$ cat src/rtl/exp_2_ctrl_pkg.sv
// Shared definitions for the exp_2 softmax controller: FSM state encoding,
// accumulator guard width and element index width.
package exp_2_ctrl_pkg;

  typedef enum logic [1:0] {
    IDLE  = 2'd0,
    ISSUE = 2'd1,
    DRAIN = 2'd2,
    DONE  = 2'd3
  } state_e;

  // Extra accumulator headroom: up to 16 results, each below 1.0.
  localparam int SUM_GUARD_BITS = 4;

  // Width of out_index_o; supports vectors of up to 16 elements.
  localparam int IDX_W = 4;

endpackage

$ cat src/rtl/exp_2_ctrl.sv
// exp_2_ctrl: sequences one softmax vector through an external exp_2
// datapath. Samples are forwarded one registered stage after acceptance,
// returning results are re-indexed, forwarded and summed, and the final sum
// is presented for one cycle in DONE.
// Optional feature: define EXP_2_CTRL_TIMEOUT_EN to add a DRAIN watchdog that
// forces DONE with error_o=1 when results stop arriving.
module exp_2_ctrl
  import exp_2_ctrl_pkg::*;
#(
  parameter int data_size      = 32,
  parameter int number_of_data = 10,
  parameter int timeout_cycles = 16
) (
  input  logic                              clock_i,
  input  logic                              reset_i,
  input  logic                              start_i,
  input  logic [data_size-1:0]              in_data_i,
  input  logic                              in_valid_i,
  output logic                              in_ready_o,
  output logic [data_size-1:0]              exp_2_data_o,
  output logic                              exp_2_data_valid_o,
  input  logic [data_size-1:0]              exp_2_result_i,
  input  logic                              exp_2_result_valid_i,
  output logic [data_size-1:0]              out_data_o,
  output logic [IDX_W-1:0]                  out_index_o,
  output logic                              out_valid_o,
  output logic [data_size+SUM_GUARD_BITS-1:0] sum_o,
  output logic                              sum_valid_o,
  output logic                              busy_o,
  output logic                              error_o
);

  localparam int SUM_W = data_size + SUM_GUARD_BITS;
  // One extra bit so the counters can represent number_of_data itself.
  localparam int CNT_W = IDX_W + 1;
  localparam logic [CNT_W-1:0] CNT_LAST = CNT_W'(number_of_data - 1);

  state_e             state_q;
  logic [CNT_W-1:0]   issue_cnt_q;
  logic [CNT_W-1:0]   ret_cnt_q;
  logic [SUM_W-1:0]   acc_q;
  logic [SUM_W-1:0]   acc_d;
  logic [SUM_W-1:0]   sum_q;
  logic               sum_valid_q;
  logic [data_size-1:0] exp_2_data_q;
  logic               exp_2_valid_q;
  logic [data_size-1:0] out_data_q;
  logic [IDX_W-1:0]   out_index_q;
  logic               out_valid_q;

  logic accept;
  logic result_take;
  logic issue_last;
  logic ret_last;

  assign accept      = in_valid_i & (state_q == ISSUE);
  assign result_take = exp_2_result_valid_i & ((state_q == ISSUE) | (state_q == DRAIN));
  assign issue_last  = accept & (issue_cnt_q == CNT_LAST);
  assign ret_last    = result_take & (ret_cnt_q == CNT_LAST);
  // Accumulator value including this cycle's result, so the final sum is
  // captured in the same edge that enters DONE.
  assign acc_d = acc_q + (result_take ? {{SUM_GUARD_BITS{1'b0}}, exp_2_result_i} : '0);

  assign in_ready_o         = (state_q == ISSUE);
  assign busy_o             = (state_q != IDLE);
  assign exp_2_data_o       = exp_2_data_q;
  assign exp_2_data_valid_o = exp_2_valid_q;
  assign out_data_o         = out_data_q;
  assign out_index_o        = out_index_q;
  assign out_valid_o        = out_valid_q;
  assign sum_o              = sum_q;
  assign sum_valid_o        = sum_valid_q;

`ifdef EXP_2_CTRL_TIMEOUT_EN
  localparam int WD_W = $clog2(timeout_cycles + 1);
  logic [WD_W-1:0] wd_q;
  logic            error_q;
  logic            timeout_hit;

  assign timeout_hit = (state_q == DRAIN) & (wd_q == WD_W'(timeout_cycles - 1)) & ~ret_last;
  assign error_o     = error_q;

  // Watchdog: counts cycles spent in DRAIN, cleared in every other state.
  always_ff @(posedge clock_i or posedge reset_i) begin
    if (reset_i) begin
      wd_q <= '0;
    end else if (state_q == DRAIN) begin
      wd_q <= wd_q + 1'b1;
    end else begin
      wd_q <= '0;
    end
  end
`else
  logic unused_timeout;
  assign unused_timeout = (timeout_cycles != 0);
  assign error_o        = 1'b0;
`endif

  // FSM plus all registered datapath outputs, counters and accumulator.
  always_ff @(posedge clock_i or posedge reset_i) begin
    if (reset_i) begin
      state_q       <= IDLE;
      issue_cnt_q   <= '0;
      ret_cnt_q     <= '0;
      acc_q         <= '0;
      sum_q         <= '0;
      sum_valid_q   <= 1'b0;
      exp_2_data_q  <= '0;
      exp_2_valid_q <= 1'b0;
      out_data_q    <= '0;
      out_index_q   <= '0;
      out_valid_q   <= 1'b0;
`ifdef EXP_2_CTRL_TIMEOUT_EN
      error_q       <= 1'b0;
`endif
    end else begin
      // NOTE: non-blocking assignments throughout, and a later assignment to
      // the same register in this block (the FSM case below) takes priority.
      exp_2_valid_q <= accept;
      if (accept) begin
        exp_2_data_q <= in_data_i;
        issue_cnt_q  <= issue_cnt_q + 1'b1;
      end
      out_valid_q <= result_take;
      if (result_take) begin
        out_data_q  <= exp_2_result_i;
        out_index_q <= ret_cnt_q[IDX_W-1:0];
        ret_cnt_q   <= ret_cnt_q + 1'b1;
        acc_q       <= acc_d;
      end
      sum_valid_q <= 1'b0;
`ifdef EXP_2_CTRL_TIMEOUT_EN
      error_q     <= 1'b0;
`endif

      case (state_q)
        IDLE: begin
          if (start_i) begin
            issue_cnt_q <= '0;
            ret_cnt_q   <= '0;
            acc_q       <= '0;
            sum_q       <= '0;
            state_q     <= ISSUE;
          end
        end
        ISSUE: begin
          if (ret_last) begin
            sum_q       <= acc_d;
            sum_valid_q <= 1'b1;
            state_q     <= DONE;
          end else if (issue_last) begin
            state_q <= DRAIN;
          end
        end
        DRAIN: begin
          if (ret_last) begin
            sum_q       <= acc_d;
            sum_valid_q <= 1'b1;
            state_q     <= DONE;
          end
`ifdef EXP_2_CTRL_TIMEOUT_EN
          else if (timeout_hit) begin
            sum_q       <= acc_d;
            sum_valid_q <= 1'b1;
            error_q     <= 1'b1;
            state_q     <= DONE;
          end
`endif
        end
        DONE: begin
          state_q <= IDLE;
        end
        default: begin
          state_q <= IDLE;
        end
      endcase
    end
  end

endmodule

$ cat config.mk
export PLATFORM = ihp-sg13g2
export DESIGN_NAME = exp_2_ctrl
export DESIGN_NICKNAME = d
export VERILOG_FILES = /design/src/rtl/exp_2_ctrl_pkg.sv /design/src/rtl/exp_2_ctrl.sv
export SDC_FILE = /design/constraint.sdc
export NUM_CORES = 1
export LEC_CHECK = 0
export ABC_CLOCK_PERIOD_IN_PS = 3000
export CAP_MARGIN = 20
export CORE_UTILIZATION = 53
export CTS_CLUSTER_SIZE = 4
export DETAILED_ROUTE_END_ITERATION = 6
export DONT_BUFFER_PORTS = 1
export PLACE_DENSITY = 0.7
export SLEW_MARGIN = 20
export SYNTH_ARGS = -nofsm -noshare
export SYNTH_HDL_FRONTEND = slang
export SYNTH_SLANG_ARGS = --single-unit
$ cat constraint.sdc
create_clock -name clock_i -period 3 [get_ports clock_i]
set_clock_uncertainty 0.05 [all_clocks]
set_input_delay 0.15 -clock clock_i [delete_from_list [all_inputs] [get_ports clock_i]]
set_output_delay 0.15 -clock clock_i [all_outputs]
set_load 0.005 [all_outputs]
**Word-level counts from Yosys, hierarchy flattened**

Cells that the tools add are included.

- Mux-type cells: 20
- $add $sub $neg: 3
- Bitwise logic cells: 5
- Reduce and logical (&&, ||, !) cells: 6
- Equality and inequality tests: 9

Operators with widths:

| operator | number |
|---|---|
| two-way mux 36 bit | 5 |
| one-hot mux 36 bit (2 select lines) | 1 |
| adder 36 x 32 -> 36 bit | 1 |
| two-way mux 32 bit | 1 |
| two-way mux 5 bit | 6 |
| adder 5 x 1 -> 5 bit (second input constant) | 2 |
| == test 5 x 4 -> 1 bit (second input constant) | 2 |
| two-way mux 2 bit | 4 |
| one-hot mux 2 bit (4 select lines) | 1 |
| AND reduction 3 bit | 2 |
| bitwise AND 1 bit | 4 |
| == test 2 bit (second input constant) | 2 |
| inequality test 2 bit (second input constant) | 2 |
| nonzero test 2 bit | 2 |
| inequality test 3 x 1 -> 1 bit (second input constant) | 1 |
| == test 2 x 1 -> 1 bit (second input constant) | 1 |
| zero test 2 bit | 1 |
| two-way mux 1 bit | 2 |
| inequality test 2 x 1 -> 1 bit (second input constant) | 1 |
| OR reduction 2 bit | 1 |
| bitwise OR 1 bit | 1 |

- Register bits: 155
- Logic and storage cells: 54
- Output and inout bits: 110

**Longest topological paths before layout**

Gate-level depths: netlist of run 1.

- Depth in word-level cells: 8
- Gate-level depth with buffers: 17
- Depth with buffers taken out: 12

**Worst setup path after synthesis of run 1**

No wires, ideal clock.

- Path kind: flip-flop to flip-flop
- Start: register state_q[0]
- End: register acc_q[26]
- Clock period less this slack: 2052 ps
- Slack: 948 ps
- Setup time: 135 ps
- Cell stages (with the launch flop): 16
- Data arrival time: 1867 ps
- Required time: 2815 ps
- Path buffers: 3
- Path through: dfrbpq_1 -> xor2_1 -> buf_8 -> nand2_2 -> inv_2 -> nand2b_1 -> a221oi_1 -> a21o_1 -> buf_1 -> and4_1 -> a22oi_1 -> buf_4 -> o21ai_1 -> nand4_1 -> and4_1 -> nor4_2

- Word-level cells in the longest chain between the ends: 8
- Elaborated cells between the ends (all ways): 10
- Those cells by class: 1 x add/sub; 2 x eq/ne; 4 x mux; 2 x bitwise; 1 x reduce/logical

RTL lines:

| item | RTL line | text |
|---|---|---|
| start: declaration | exp_2_ctrl.sv:38 | `state_e state_q;` |
| start signal: assignment | exp_2_ctrl.sv:102 | `state_q <= IDLE;` |
| start signal: assignment | exp_2_ctrl.sv:143 | `state_q <= ISSUE;` |
| start signal: assignment | exp_2_ctrl.sv:150 | `state_q <= DONE;` |
| == test 2 x 1 -> 1 bit / == test 2 bit (equally long branches) | exp_2_ctrl.sv:57 | `assign result_take = exp_2_result_valid_i & ((state_q == ISSUE) \| (state_q == DRAIN));` |
| bitwise OR 1 bit | exp_2_ctrl.sv:57 |  |
| bitwise AND 1 bit | exp_2_ctrl.sv:57 |  |
| two-way mux 32 bit | exp_2_ctrl.sv:62 | `assign acc_d = acc_q + (result_take ? {{SUM_GUARD_BITS{1'b0}}, exp_2_result_i} : '0);` |
| adder 36 x 32 -> 36 bit | exp_2_ctrl.sv:62 |  |
| two-way mux 36 bit | exp_2_ctrl.sv:125 | `if (result_take) begin` |
| two-way mux 36 bit | exp_2_ctrl.sv:138 | `if (start_i) begin` |
| two-way mux 36 bit * | exp_2_ctrl.sv:136 | `case (state_q)` |
| end signal: assignment | exp_2_ctrl.sv:105 | `acc_q <= '0;` |
| end signal: assignment | exp_2_ctrl.sv:129 | `acc_q <= acc_d;` |
| end signal: assignment | exp_2_ctrl.sv:141 | `acc_q <= '0;` |
| end: declaration | exp_2_ctrl.sv:41 | `logic [SUM_W-1:0] acc_q;` |

Every way passes the cells marked *; elsewhere a longest branch is shown, timed or not.
A chain may end at the register's enable or synchronous reset.

**Final worst setup path of run 1**

- Start: register state_q[0]
- End: register sum_q[26] (netlist: sum_o[26])

- Word-level cells in the longest chain between the ends: 7
- Elaborated cells between the ends (all ways): 15
- Those cells by class: 1 x add/sub; 4 x eq/ne; 3 x mux; 3 x bitwise; 4 x reduce/logical

RTL lines:

| item | RTL line | text |
|---|---|---|
| == test 2 x 1 -> 1 bit / == test 2 bit (equally long branches) | exp_2_ctrl.sv:57, exp_2_ctrl.sv:136 |  |
| bitwise OR 1 bit | exp_2_ctrl.sv:57 |  |
| bitwise AND 1 bit | exp_2_ctrl.sv:57 |  |
| two-way mux 32 bit | exp_2_ctrl.sv:62 |  |
| adder 36 x 32 -> 36 bit | exp_2_ctrl.sv:62 |  |
| two-way mux 36 bit | exp_2_ctrl.sv:147, exp_2_ctrl.sv:156 |  |
| one-hot mux 36 bit (2 select lines) | exp_2_ctrl.sv:136 |  |
| end signal: assignment | exp_2_ctrl.sv:142 | `sum_q <= '0;` |
| end signal: assignment | exp_2_ctrl.sv:148 | `sum_q <= acc_d;` |
| end signal: assignment | exp_2_ctrl.sv:157 | `sum_q <= acc_d;` |
| end: declaration | exp_2_ctrl.sv:43 | `logic [SUM_W-1:0] sum_q;` |

Several ways; a longest one is shown, not always the timed one. The select of a mux whose other input is x is not followed.

==> results of run 1 <==
## synth_stat cells, drive strengths merged, types with 15 or more instances
cell type and count:
a221oi 16, nor4 17, nand2 78, buf 102
a22oi 26, nor3 19, inv 61, mux2 40
o21ai 133, nor2 98, nand4 18, nor2b 16
nand2b 15, xor2 26, and2 32, a21o 30
a21oi 53, dfrbpq 155, xnor2 52, nand3 59
## power groups by stage
stage,sequential [mW],clock (mW),combinational (mW)
after floorplan,4.27,0,2.22
after global placement,4.55,0,2.47
after detailed placement,4.56,0,2.50
after CTS,4.54,2.32,2.60
after global routing,4.63,2.43,2.93
final,4.54,2.32,2.64
## layer usage
metal | global-route usage [%] | vias up | routed length [um]
Metal1 | - | 4114 | -
Metal2 | 25.5 | 3775 | 18500
Metal3 | 18.6 | 202 | 18300
Metal4 | 0.0969 | 2 | 961
Metal5 | 0 | - | 16
## through the flow
step	setup WS [ps]	util (%)	instances
after global placement	483	53.9	1096
after floorplan	948	-	1097
after global routing	58.5	62.5	1218
after CTS	284	62.5	1218
after detailed placement	329	53.9	1096
final	220	62.5	1218
## sequential cells by signal, summed over array words and instances, names as in the netlist
name and count:
acc_q 36, sum_valid_o 1, sum_o 36, out_valid_o 1, exp_2_data_o 32, issue_cnt_q 5, out_index_o 4, state_q 2
exp_2_data_valid_o 1, ret_cnt_q 5, out_data_o 32
## timing repair
item / in CTS / in global routing
endpoints found under the hold margin: 74 / 0
endpoints found under the setup margin: 0 / 0
hold buffers: 68 / 0
## worst max-delay path, stage by stage, from the launching register on
cell and delay [ps]:
dfrbpq_1 220, xor2_1 200, nand2_2 130, buf_1 130
buf_1 150, o21ai_1 120, o21ai_1 100, nand4_1 110
nand4_1 280, a22oi_1 410, a21oi_1 150, a221oi_1 300
and4_1 230, or3_1 80
## cells in the final DEF, fill, tap and decap left out, drive strengths merged, types with 19 or more instances in the layout
| master | netlist | final |
|---|---|---|
| a21o | 30 | 30 |
| a21oi | 53 | 53 |
| a22oi | 26 | 26 |
| and2 | 32 | 32 |
| buf | 102 | 150 |
| dfrbpq | 155 | 155 |
| dlygate4sd3 | 0 | 68 |
| inv | 61 | 66 |
| mux2 | 40 | 40 |
| nand2 | 78 | 78 |
| nand3 | 59 | 59 |
| nor2 | 98 | 98 |
| nor3 | 19 | 19 |
| o21ai | 133 | 133 |
| xnor2 | 52 | 52 |
| xor2 | 26 | 26 |
## cells by family (layout without fill, tap and decap cells)
family          Yosys count  in the layout  synth area share [%]
other cells               1              1                0.0430
compound gates          258            258                  15.4
mux                      40             40                  4.30
xor+xnor                 78             78                  6.71
simple gates            402            402                  21.2
buf+inv                 163            284                  7.29
flops                   155            155                  45.0
## worst max-delay path by stage
stage	startpoint	endpoint	slack, ps
CTS	state_q[0]$_DFFE_PP0P_	sum_o[26]$_DFFE_PP0P_	280
global placement	state_q[0]$_DFFE_PP0P_	sum_o[26]$_DFFE_PP0P_	480
floorplan	state_q[0]$_DFFE_PP0P_	acc_q[26]$_DFF_PP0_	950
detailed placement	state_q[0]$_DFFE_PP0P_	sum_o[26]$_DFFE_PP0P_	330
global route	state_q[0]$_DFFE_PP0P_	sum_o[26]$_DFFE_PP0P_	60
finish	state_q[0]$_DFFE_PP0P_	sum_o[26]$_DFFE_PP0P_	220
## cell type report
| cell class | instances | area [um^2] |
|---|---|---|
| Fill cell | 1568 | 11600 |
| Multi-Input combinational cell | 778 | 8040 |
| Sequential cell | 155 | 7590 |
| Timing Repair Buffer | 169 | 1840 |
| Clock buffer | 49 | 1500 |
| Inverter | 61 | 336 |
| Clock inverter | 5 | 27.2 |
| Tie cell | 1 | 7.26 |
==> results.txt, run 1 <==
status - finished with violations
failing checks - negative hold slack, max-fanout violations
initial antenna violation count - 0
combinational share of power - 27.8%
final setup vio count - 0
CTS root buf - buf_8
Die ar. - 0.0455 mm^2
post-DR vias/cell - 6.64
Pins Over Slew Limit - 0
largest net degree at the start of global routing - 17
Hold Path Depth - 4
Avg Cell Area, Syn - 15.4 um^2
unrepaired setup endpoints after global routing - false
final wirelength - 37.8 mm
CP Class - register to register
Mapped Nets - 1,166
CTS tree - built
# diodes - 0
highest clock rate - 360 MHz
sequential power share - 47.8%
Crit Reg-Reg Startpoint - state_q[0]$_DFFE_PP0P_
first-pass GRT wire length - 57.4 mm
Fin. Hold Viols - 1
net load switching power - 2.77 mW
top cells by area, synth - dfrbpq_1 (45%), o21ai_1 (7.2%), xnor2_1 (4.5%)
P_leak - 861 nW
gr ovfl total - 0
Clock Sinks - 155
Switching Fraction - 29.2%
area leader, netlist - dfrbpq_1
GPL Wtd Cong - 0.503
Worst Path Required - 3210 ps
share of cells above drive strength 1 - 4.84%
CP Max Fanout - 8
Pwr Total - 9.50 mW
Rel. slew slack - 84.1%
final antenna-violating net count - 0
Max-Cap Viols - 0
max-fanout violation count - 1
worst reg2reg setup slack - 220 ps
# H-tree levels - 5
clock latency reported for the late side of the worst-skew pair - 370 ps
chip width - 213 um
synth warn - 1
setup TNS - 0 ps
fin crit share - 92.7%
hold endpoint - acc_q[5]$_DFF_PP0_
Layout Area Growth over Synthesis - 14.7%
Yosys cell types - 35
post-route minimum period - 2780 ps
IO buf count - 0
post-synthesis sequential area ratio - 45.0%
Total GRT Usage - 10.9%
vias in the first global route - 8,152
wire length per cell - 31.0 um
power per cell area - 491 mW/mm^2
Fin Hold WS - -0.281 ps
Rows - 46
Ports - 179
initial core utilization - 54.5%
Num CTS Buffers - 49
post-cts gate resize count - 0
tap cells - 0
Worst Hold Class - input port to register
drt drc - 0
Layout Nets - 1,284
Core Box Area - 0.0310 mm^2
vias - 8,093
top cell type's share of synthesized area - 45.0%
slew of the pin with the lowest slew margin - 398 ps
DR pass1 iterations - 5
CTS clock-pin slew for the worst setup and hold paths - 30 ps
DRT iter0 DRCs - 390
Reg2Reg Depth - 13
design area - 0.0193 mm^2
Post-Synthesis Cells - 1,097
worst r2r dst - sum_o[26]$_DFFE_PP0P_
ys flop type - dfrbpq_1
Synth Cell Area - 0.0169 mm^2
Pint - 6.72 mW
Startpoint Class - register
dpl cell area - 0.0167 mm^2
Clock Power Share - 24.4%
kind of end point of the critical path - register
VDD IR max - 6.17 mV
WP data arrival - 2990 ps
hpwl dp - 27.2 mm
Seq cells post-synth - 155
Post-CTS Setup Inserts - 0
hold path start - exp_2_result_i[5]
clk buf depth - 3
die span in y - 213 um
Power figures use the tool's default switching activity.
==> run 2: changes to the inputs <==
--- a/config.mk
+++ b/config.mk
@@ -8,6 +8,7 @@
 export ABC_CLOCK_PERIOD_IN_PS = 3000
 export CAP_MARGIN = 20
 export CORE_UTILIZATION = 53
+export CTS_BUF_LIST = sg13g2_buf_2 sg13g2_buf_4 sg13g2_buf_8
 export CTS_CLUSTER_SIZE = 4
 export DETAILED_ROUTE_END_ITERATION = 6
 export DONT_BUFFER_PORTS = 1
==> run 2 against run 1 <==
The flow finishes with violations (max-fanout violations); flip-flop and latch count stayed put; combinational power about the same; non-clock buffer count fell by 4; sequential share of layout area up 0.86 points; utilization is 1.3 points lower; design area down 2.1%; first-iteration DRC count fell by 7.2%; worst setup slack improved by 35 ps; total power down 5.0%; clock-buffer cell count is the same; critical path type unchanged.
==> results.txt, run 2 (synthesized netlist as in run 1, its figures left out) <==
Max-Cap Viols - 0
initial core utilization - 54.5%
unrepaired setup endpoints after global routing - false
Fin. Hold Viols - 0
CP peak stage delay - 420 ps
kind of end point of the critical path - register
dpl cell area - 0.0167 mm^2
chip width - 213 um
final antenna-violating net count - 0
IO buf count - 0
fin crit share - 91.5%
status - finished with violations
WP buf/inv - 2
post-route minimum period - 2740 ps
highest clock rate - 364 MHz
vias - 8,019
CTS tree - built
vias in the first global route - 8,099
initial antenna violation count - 0
largest net degree at the start of global routing - 17
wire length per cell - 30.7 um
Total GRT Usage - 10.7%
gr ovfl total - 0
# H-tree levels - 5
final setup vio count - 0
Worst Hold Class - input port to register
CTS root buf - buf_8
slew of the pin with the lowest slew margin - 405 ps
DRT iter0 DRCs - 362
Num CTS Buffers - 49
Final Instance Count excl. Fillers - 1,214
max-fanout violation count - 1
Pins Over Slew Limit - 0
die span in y - 213 um
Metal3 routed WL - 18.3 mm
top cell family by delay on the critical path - compound AO/OA/AOI/OAI gates
GPL Wtd Cong - 0.503
Layout Nets - 1,280
Post-Place Cells - 1,096
Post-CTS Setup Inserts - 0
clock latency reported for the late side of the worst-skew pair - 300 ps
pre-CTS WS - 329 ps
slowest CP cell - a22oi_1
hpwl dp - 27.2 mm
CTS clock-pin slew for the worst setup and hold paths - 30 ps
drt drc - 0
# diodes - 0
Rows - 46
post-DR vias/cell - 6.61
P_leak - 875 nW
Core Box Area - 0.0310 mm^2
Die ar. - 0.0455 mm^2
DR pass1 iterations - 4
most frequent cells in the layout - dfrbpq_1 (155), o21ai_1 (133), buf_1 (101), nor2_1 (98), nand2_1 (75)
failing checks - max-fanout violations
setup ws final - 255 ps
Worst Path Required - 3150 ps
design area - 0.0189 mm^2
final wirelength - 37.3 mm
WP data arrival - 2890 ps
commonest non-fill, non-tap cell in the layout - dfrbpq_1
Startpoint Class - register
Layout Area Growth over Synthesis - 12.3%
tap cells - 0
CP Max Fanout - 8
worst-path cell chain - xor2_1 > nand2_2 > buf_1 > buf_1 > o21ai_1 > o21ai_1 > nand4_1 > nand4_1 > a22oi_1 > a21oi_1 > a221oi_1 > and4_1 > or3_1
power per cell area - 476 mW/mm^2
Metal4 WL - 764 um
first-pass GRT wire length - 56.7 mm
CP Class - register to register
Metal2 Wirelength - 18.2 mm
setup TNS - 0 ps
share of cells above drive strength 1 - 4.86%
Clock Sinks - 155
Rel. slew slack - 83.9%
Ports - 179
Fin Hold WS - 44.2 ps
VDD IR max - 5.99 mV
clk buf depth - 3
[run 2: changes by cell type in the layout (fill, tap and decap cells not counted), sizes merged]
cell         before  now
dlygate4sd3      68   64
[run 2: area by class of cell]
type,count,area [um^2]
Fill cell,1595,12000
Multi-Input combinational cell,778,8040
Tie cell,1,7.26
Clock inverter,5,27.2
Sequential cell,155,7590
Timing Repair Buffer,165,1780
Clock buffer,49,1160
Inverter,61,336
[run 2: worst reg2reg max path, stage by stage (launching register included)]
cell      delay (ps)
dfrbpq_1         220
xor2_1           200
nand2_2          130
buf_1            130
buf_1            150
o21ai_1          120
o21ai_1          100
nand4_1          110
nand4_1          280
a22oi_1          420
a21oi_1          150
a221oi_1         290
and4_1           220
or3_1             80
[run 2: what timing repair did]
action                                 in CTS  in global routing
endpoints found under the hold margin      65                  0
gates resized for setup                     0                  0
hold buffers                               64                  0
[run 2: worst paths after layout]
kind	slack, ps	endpoint	startpoint	depth (start not counted)
worst max-delay path	260	sum_o[26]$_DFFE_PP0P_	state_q[0]$_DFFE_PP0P_	13
worst min-delay path	40	out_data_o[20]$_DFFE_PP0P_	exp_2_result_i[20]	2
worst max register to register	260	sum_o[26]$_DFFE_PP0P_	state_q[0]$_DFFE_PP0P_	13
worst min register to register	250	out_data_o[6]$_DFFE_PP0P_	out_data_o[6]$_DFFE_PP0P_	2
max in group asynchronous	1670	sum_o[10]$_DFFE_PP0P_	reset_i	5
min in group asynchronous	400	exp_2_data_o[20]$_DFFE_PP0P_	reset_i	2
[run 2: metal layers]
layer / global-route usage [%] / vias to the layer above / share of wire, %
Metal4: 0.0291 / 0 / 2.0
Metal2: 24.6 / 3740 / 49
Metal3: 18.6 / 182 / 49
Metal5: 0 / - / 0
Metal1: - / 4097 / -
[run 2: metrics by stage]
stage / power, mW / utilization [%]
after detailed placement: 7.06 / 53.9
after floorplan: 6.48 / -
after global routing: 9.51 / 61.1
final: 9.02 / 61.1
after global placement: 7.01 / 53.9
after CTS: 9.00 / 61.1
[run 2: power by group]
part           internal (mW)  switching (mW)
Combinational           1.13            1.49
Clock                   1.20           0.667
Sequential              4.00           0.542
==> run 3: changes to the inputs <==
--- a/config.mk
+++ b/config.mk
@@ -5,7 +5,7 @@
 export SDC_FILE = /design/constraint.sdc
 export NUM_CORES = 1
 export LEC_CHECK = 0
-export ABC_CLOCK_PERIOD_IN_PS = 3000
+export ABC_CLOCK_PERIOD_IN_PS = 2500
 export CAP_MARGIN = 20
 export CORE_UTILIZATION = 53
 export CTS_BUF_LIST = sg13g2_buf_2 sg13g2_buf_4 sg13g2_buf_8
==> constraint.sdc (replaced) <==
create_clock -name clock_i -period 2.5 [get_ports clock_i]
set_clock_uncertainty 0.05 [all_clocks]
set_input_delay 0.125 -clock clock_i [delete_from_list [all_inputs] [get_ports clock_i]]
set_output_delay 0.125 -clock clock_i [all_outputs]
set_load 0.005 [all_outputs]
==> run 3 against run 2 <==
The flow still finishes with violations (max-fanout violations); die area stayed put; global-route usage is 0.20 points higher; critical endpoint unchanged; clock-buffer cell count stayed put; critical path type unchanged; worst hold slack worse by 3.4 ps.
==> results.txt, run 3 (synthesized netlist as in run 1, its figures left out) <==
post-route minimum period - 2350 ps
gr ovfl total - 0
Fin. Hold Viols - 0
hpwl dp - 27.3 mm
CTS clock-pin slew for the worst setup and hold paths - 30 ps
# H-tree levels - 5
Total GRT Usage - 10.9%
Max-Cap Viols - 0
Startpoint Class - register
Layout Area Growth over Synthesis - 14.1%
Pwr Total - 10.9 mW
die span in y - 213 um
GPL Wtd Cong - 0.495
slew of the pin with the lowest slew margin - 426 ps
DR pass1 iterations - 4
CP Max Fanout - 7
clock latency reported for the late side of the worst-skew pair - 310 ps
Ports - 179
wire length per cell - 30.5 um
status - finished with violations
clk buf depth - 3
# diodes - 0
chip width - 213 um
vias - 8,168
WP data arrival - 2500 ps
Post-Place Cells - 1,101
initial core utilization - 54.5%
power per cell area - 568 mW/mm^2
kind of end point of the critical path - register
largest net degree at the start of global routing - 17
IO buf count - 0
Pins Over Slew Limit - 0
Fin Hold WS - 40.7 ps
P_leak - 856 nW
Worst Hold Class - input port to register
fin crit share - 94.1%
share of cells above drive strength 1 - 6.77%
vias in the first global route - 8,293
drt drc - 0
first-pass GRT wire length - 57.7 mm
Num CTS Buffers - 49
Rel. slew slack - 83.0%
Clock Sinks - 155
final setup vio count - 0
CTS tree - built
Worst Path Required - 2640 ps
final wirelength - 37.8 mm
initial antenna violation count - 0
Layout Nets - 1,306
CTS root buf - buf_8
setup TNS - 0 ps
post-DR vias/cell - 6.59
DRT iter0 DRCs - 461
final antenna-violating net count - 0
Core Box Area - 0.0310 mm^2
Final Instance Count excl. Fillers - 1,240
CP Class - register to register
failing checks - max-fanout violations
VDD IR max - 11.3 mV
Rows - 46
fin util - 62.1%
max-fanout violation count - 1
commonest non-fill, non-tap cell in the layout - dfrbpq_1
Die ar. - 0.0455 mm^2
tap cells - 0
highest clock rate - 425 MHz
most frequent cells in the layout - dfrbpq_1 (153), o21ai_1 (133), buf_1 (109), nor2_1 (98), nand2_1 (75)
[run 3: cell count changes in the layout (fill, tap and decap cells not counted), sizes merged]
cell / before / now
buf: 150 / 174
dlygate4sd3: 64 / 66
[run 3: critical path, stage by stage (launching register included)]
cell      delay (ps)
dfrbpq_2         200
xor2_1           110
buf_2            120
nand2_2          120
buf_1            100
buf_1             70
o21ai_1           90
o21ai_1           80
nand4_1           70
nand4_1          200
a22oi_1          200
buf_1            120
buf_1            110
o21ai_1           70
a221oi_1         160
buf_2            140
and4_1           160
or3_1             80
[run 3: final cells by class]
cell class	count	area [um^2]
Fill cell	1589	11700
Inverter	61	336
Timing Repair Buffer	191	2030
Clock inverter	5	27.2
Tie cell	1	7.26
Clock buffer	49	1160
Multi-Input combinational cell	778	8080
Sequential cell	155	7600
[run 3: layer usage]
layer / GRT usage [%] / share of wire, % / up-vias / wire length (um)
Metal1: - / - / 4159 / -
Metal2: 25.5 / 49 / 3816 / 18400
Metal3: 18.5 / 48 / 193 / 18200
Metal4: 0.252 / 3.0 / 0 / 1120
Metal5: 0 / 0 / - / 0
[run 3: repair_timing]
item,CTS,global route
pin swaps,3,13
endpoints found under the hold margin,67,1
setup endpoints to repair,6,24
resized for setup,0,17
setup buffers,2,17
hold buffers,65,1
[run 3: metrics by stage]
step | cell area [um^2] | setup slack, ps
after floorplan | 16900 | 448
after global placement | 16800 | 67.7
after detailed placement | 16800 | -12.8
after CTS | 19000 | 2.54
after global routing | 19200 | -10.8
final | 19200 | 147
[run 3: worst paths after layout]
check,startpoint,end,slack [ps],cells after the start
worst max register to register,state_q[0]$_DFFE_PP0P_,sum_o[26]$_DFFE_PP0P_,150,17
min in group asynchronous,reset_i,exp_2_data_o[20]$_DFFE_PP0P_,410,2
worst min-delay path,exp_2_result_i[18],acc_q[18]$_DFF_PP0_,40,3
worst min register to register,sum_o[9]$_DFFE_PP0P_,sum_o[9]$_DFFE_PP0P_,250,2
max in group asynchronous,reset_i,out_data_o[8]$_DFFE_PP0P_,1240,5
worst max-delay path,state_q[0]$_DFFE_PP0P_,sum_o[26]$_DFFE_PP0P_,150,17
[run 3: report_power, final]
part           switching [mW]  total (mW)  internal, mW
clock network           0.791        2.23          1.44
logic                    1.81        3.24          1.43
registers               0.655        5.46          4.80
total                    3.25        10.9          7.67
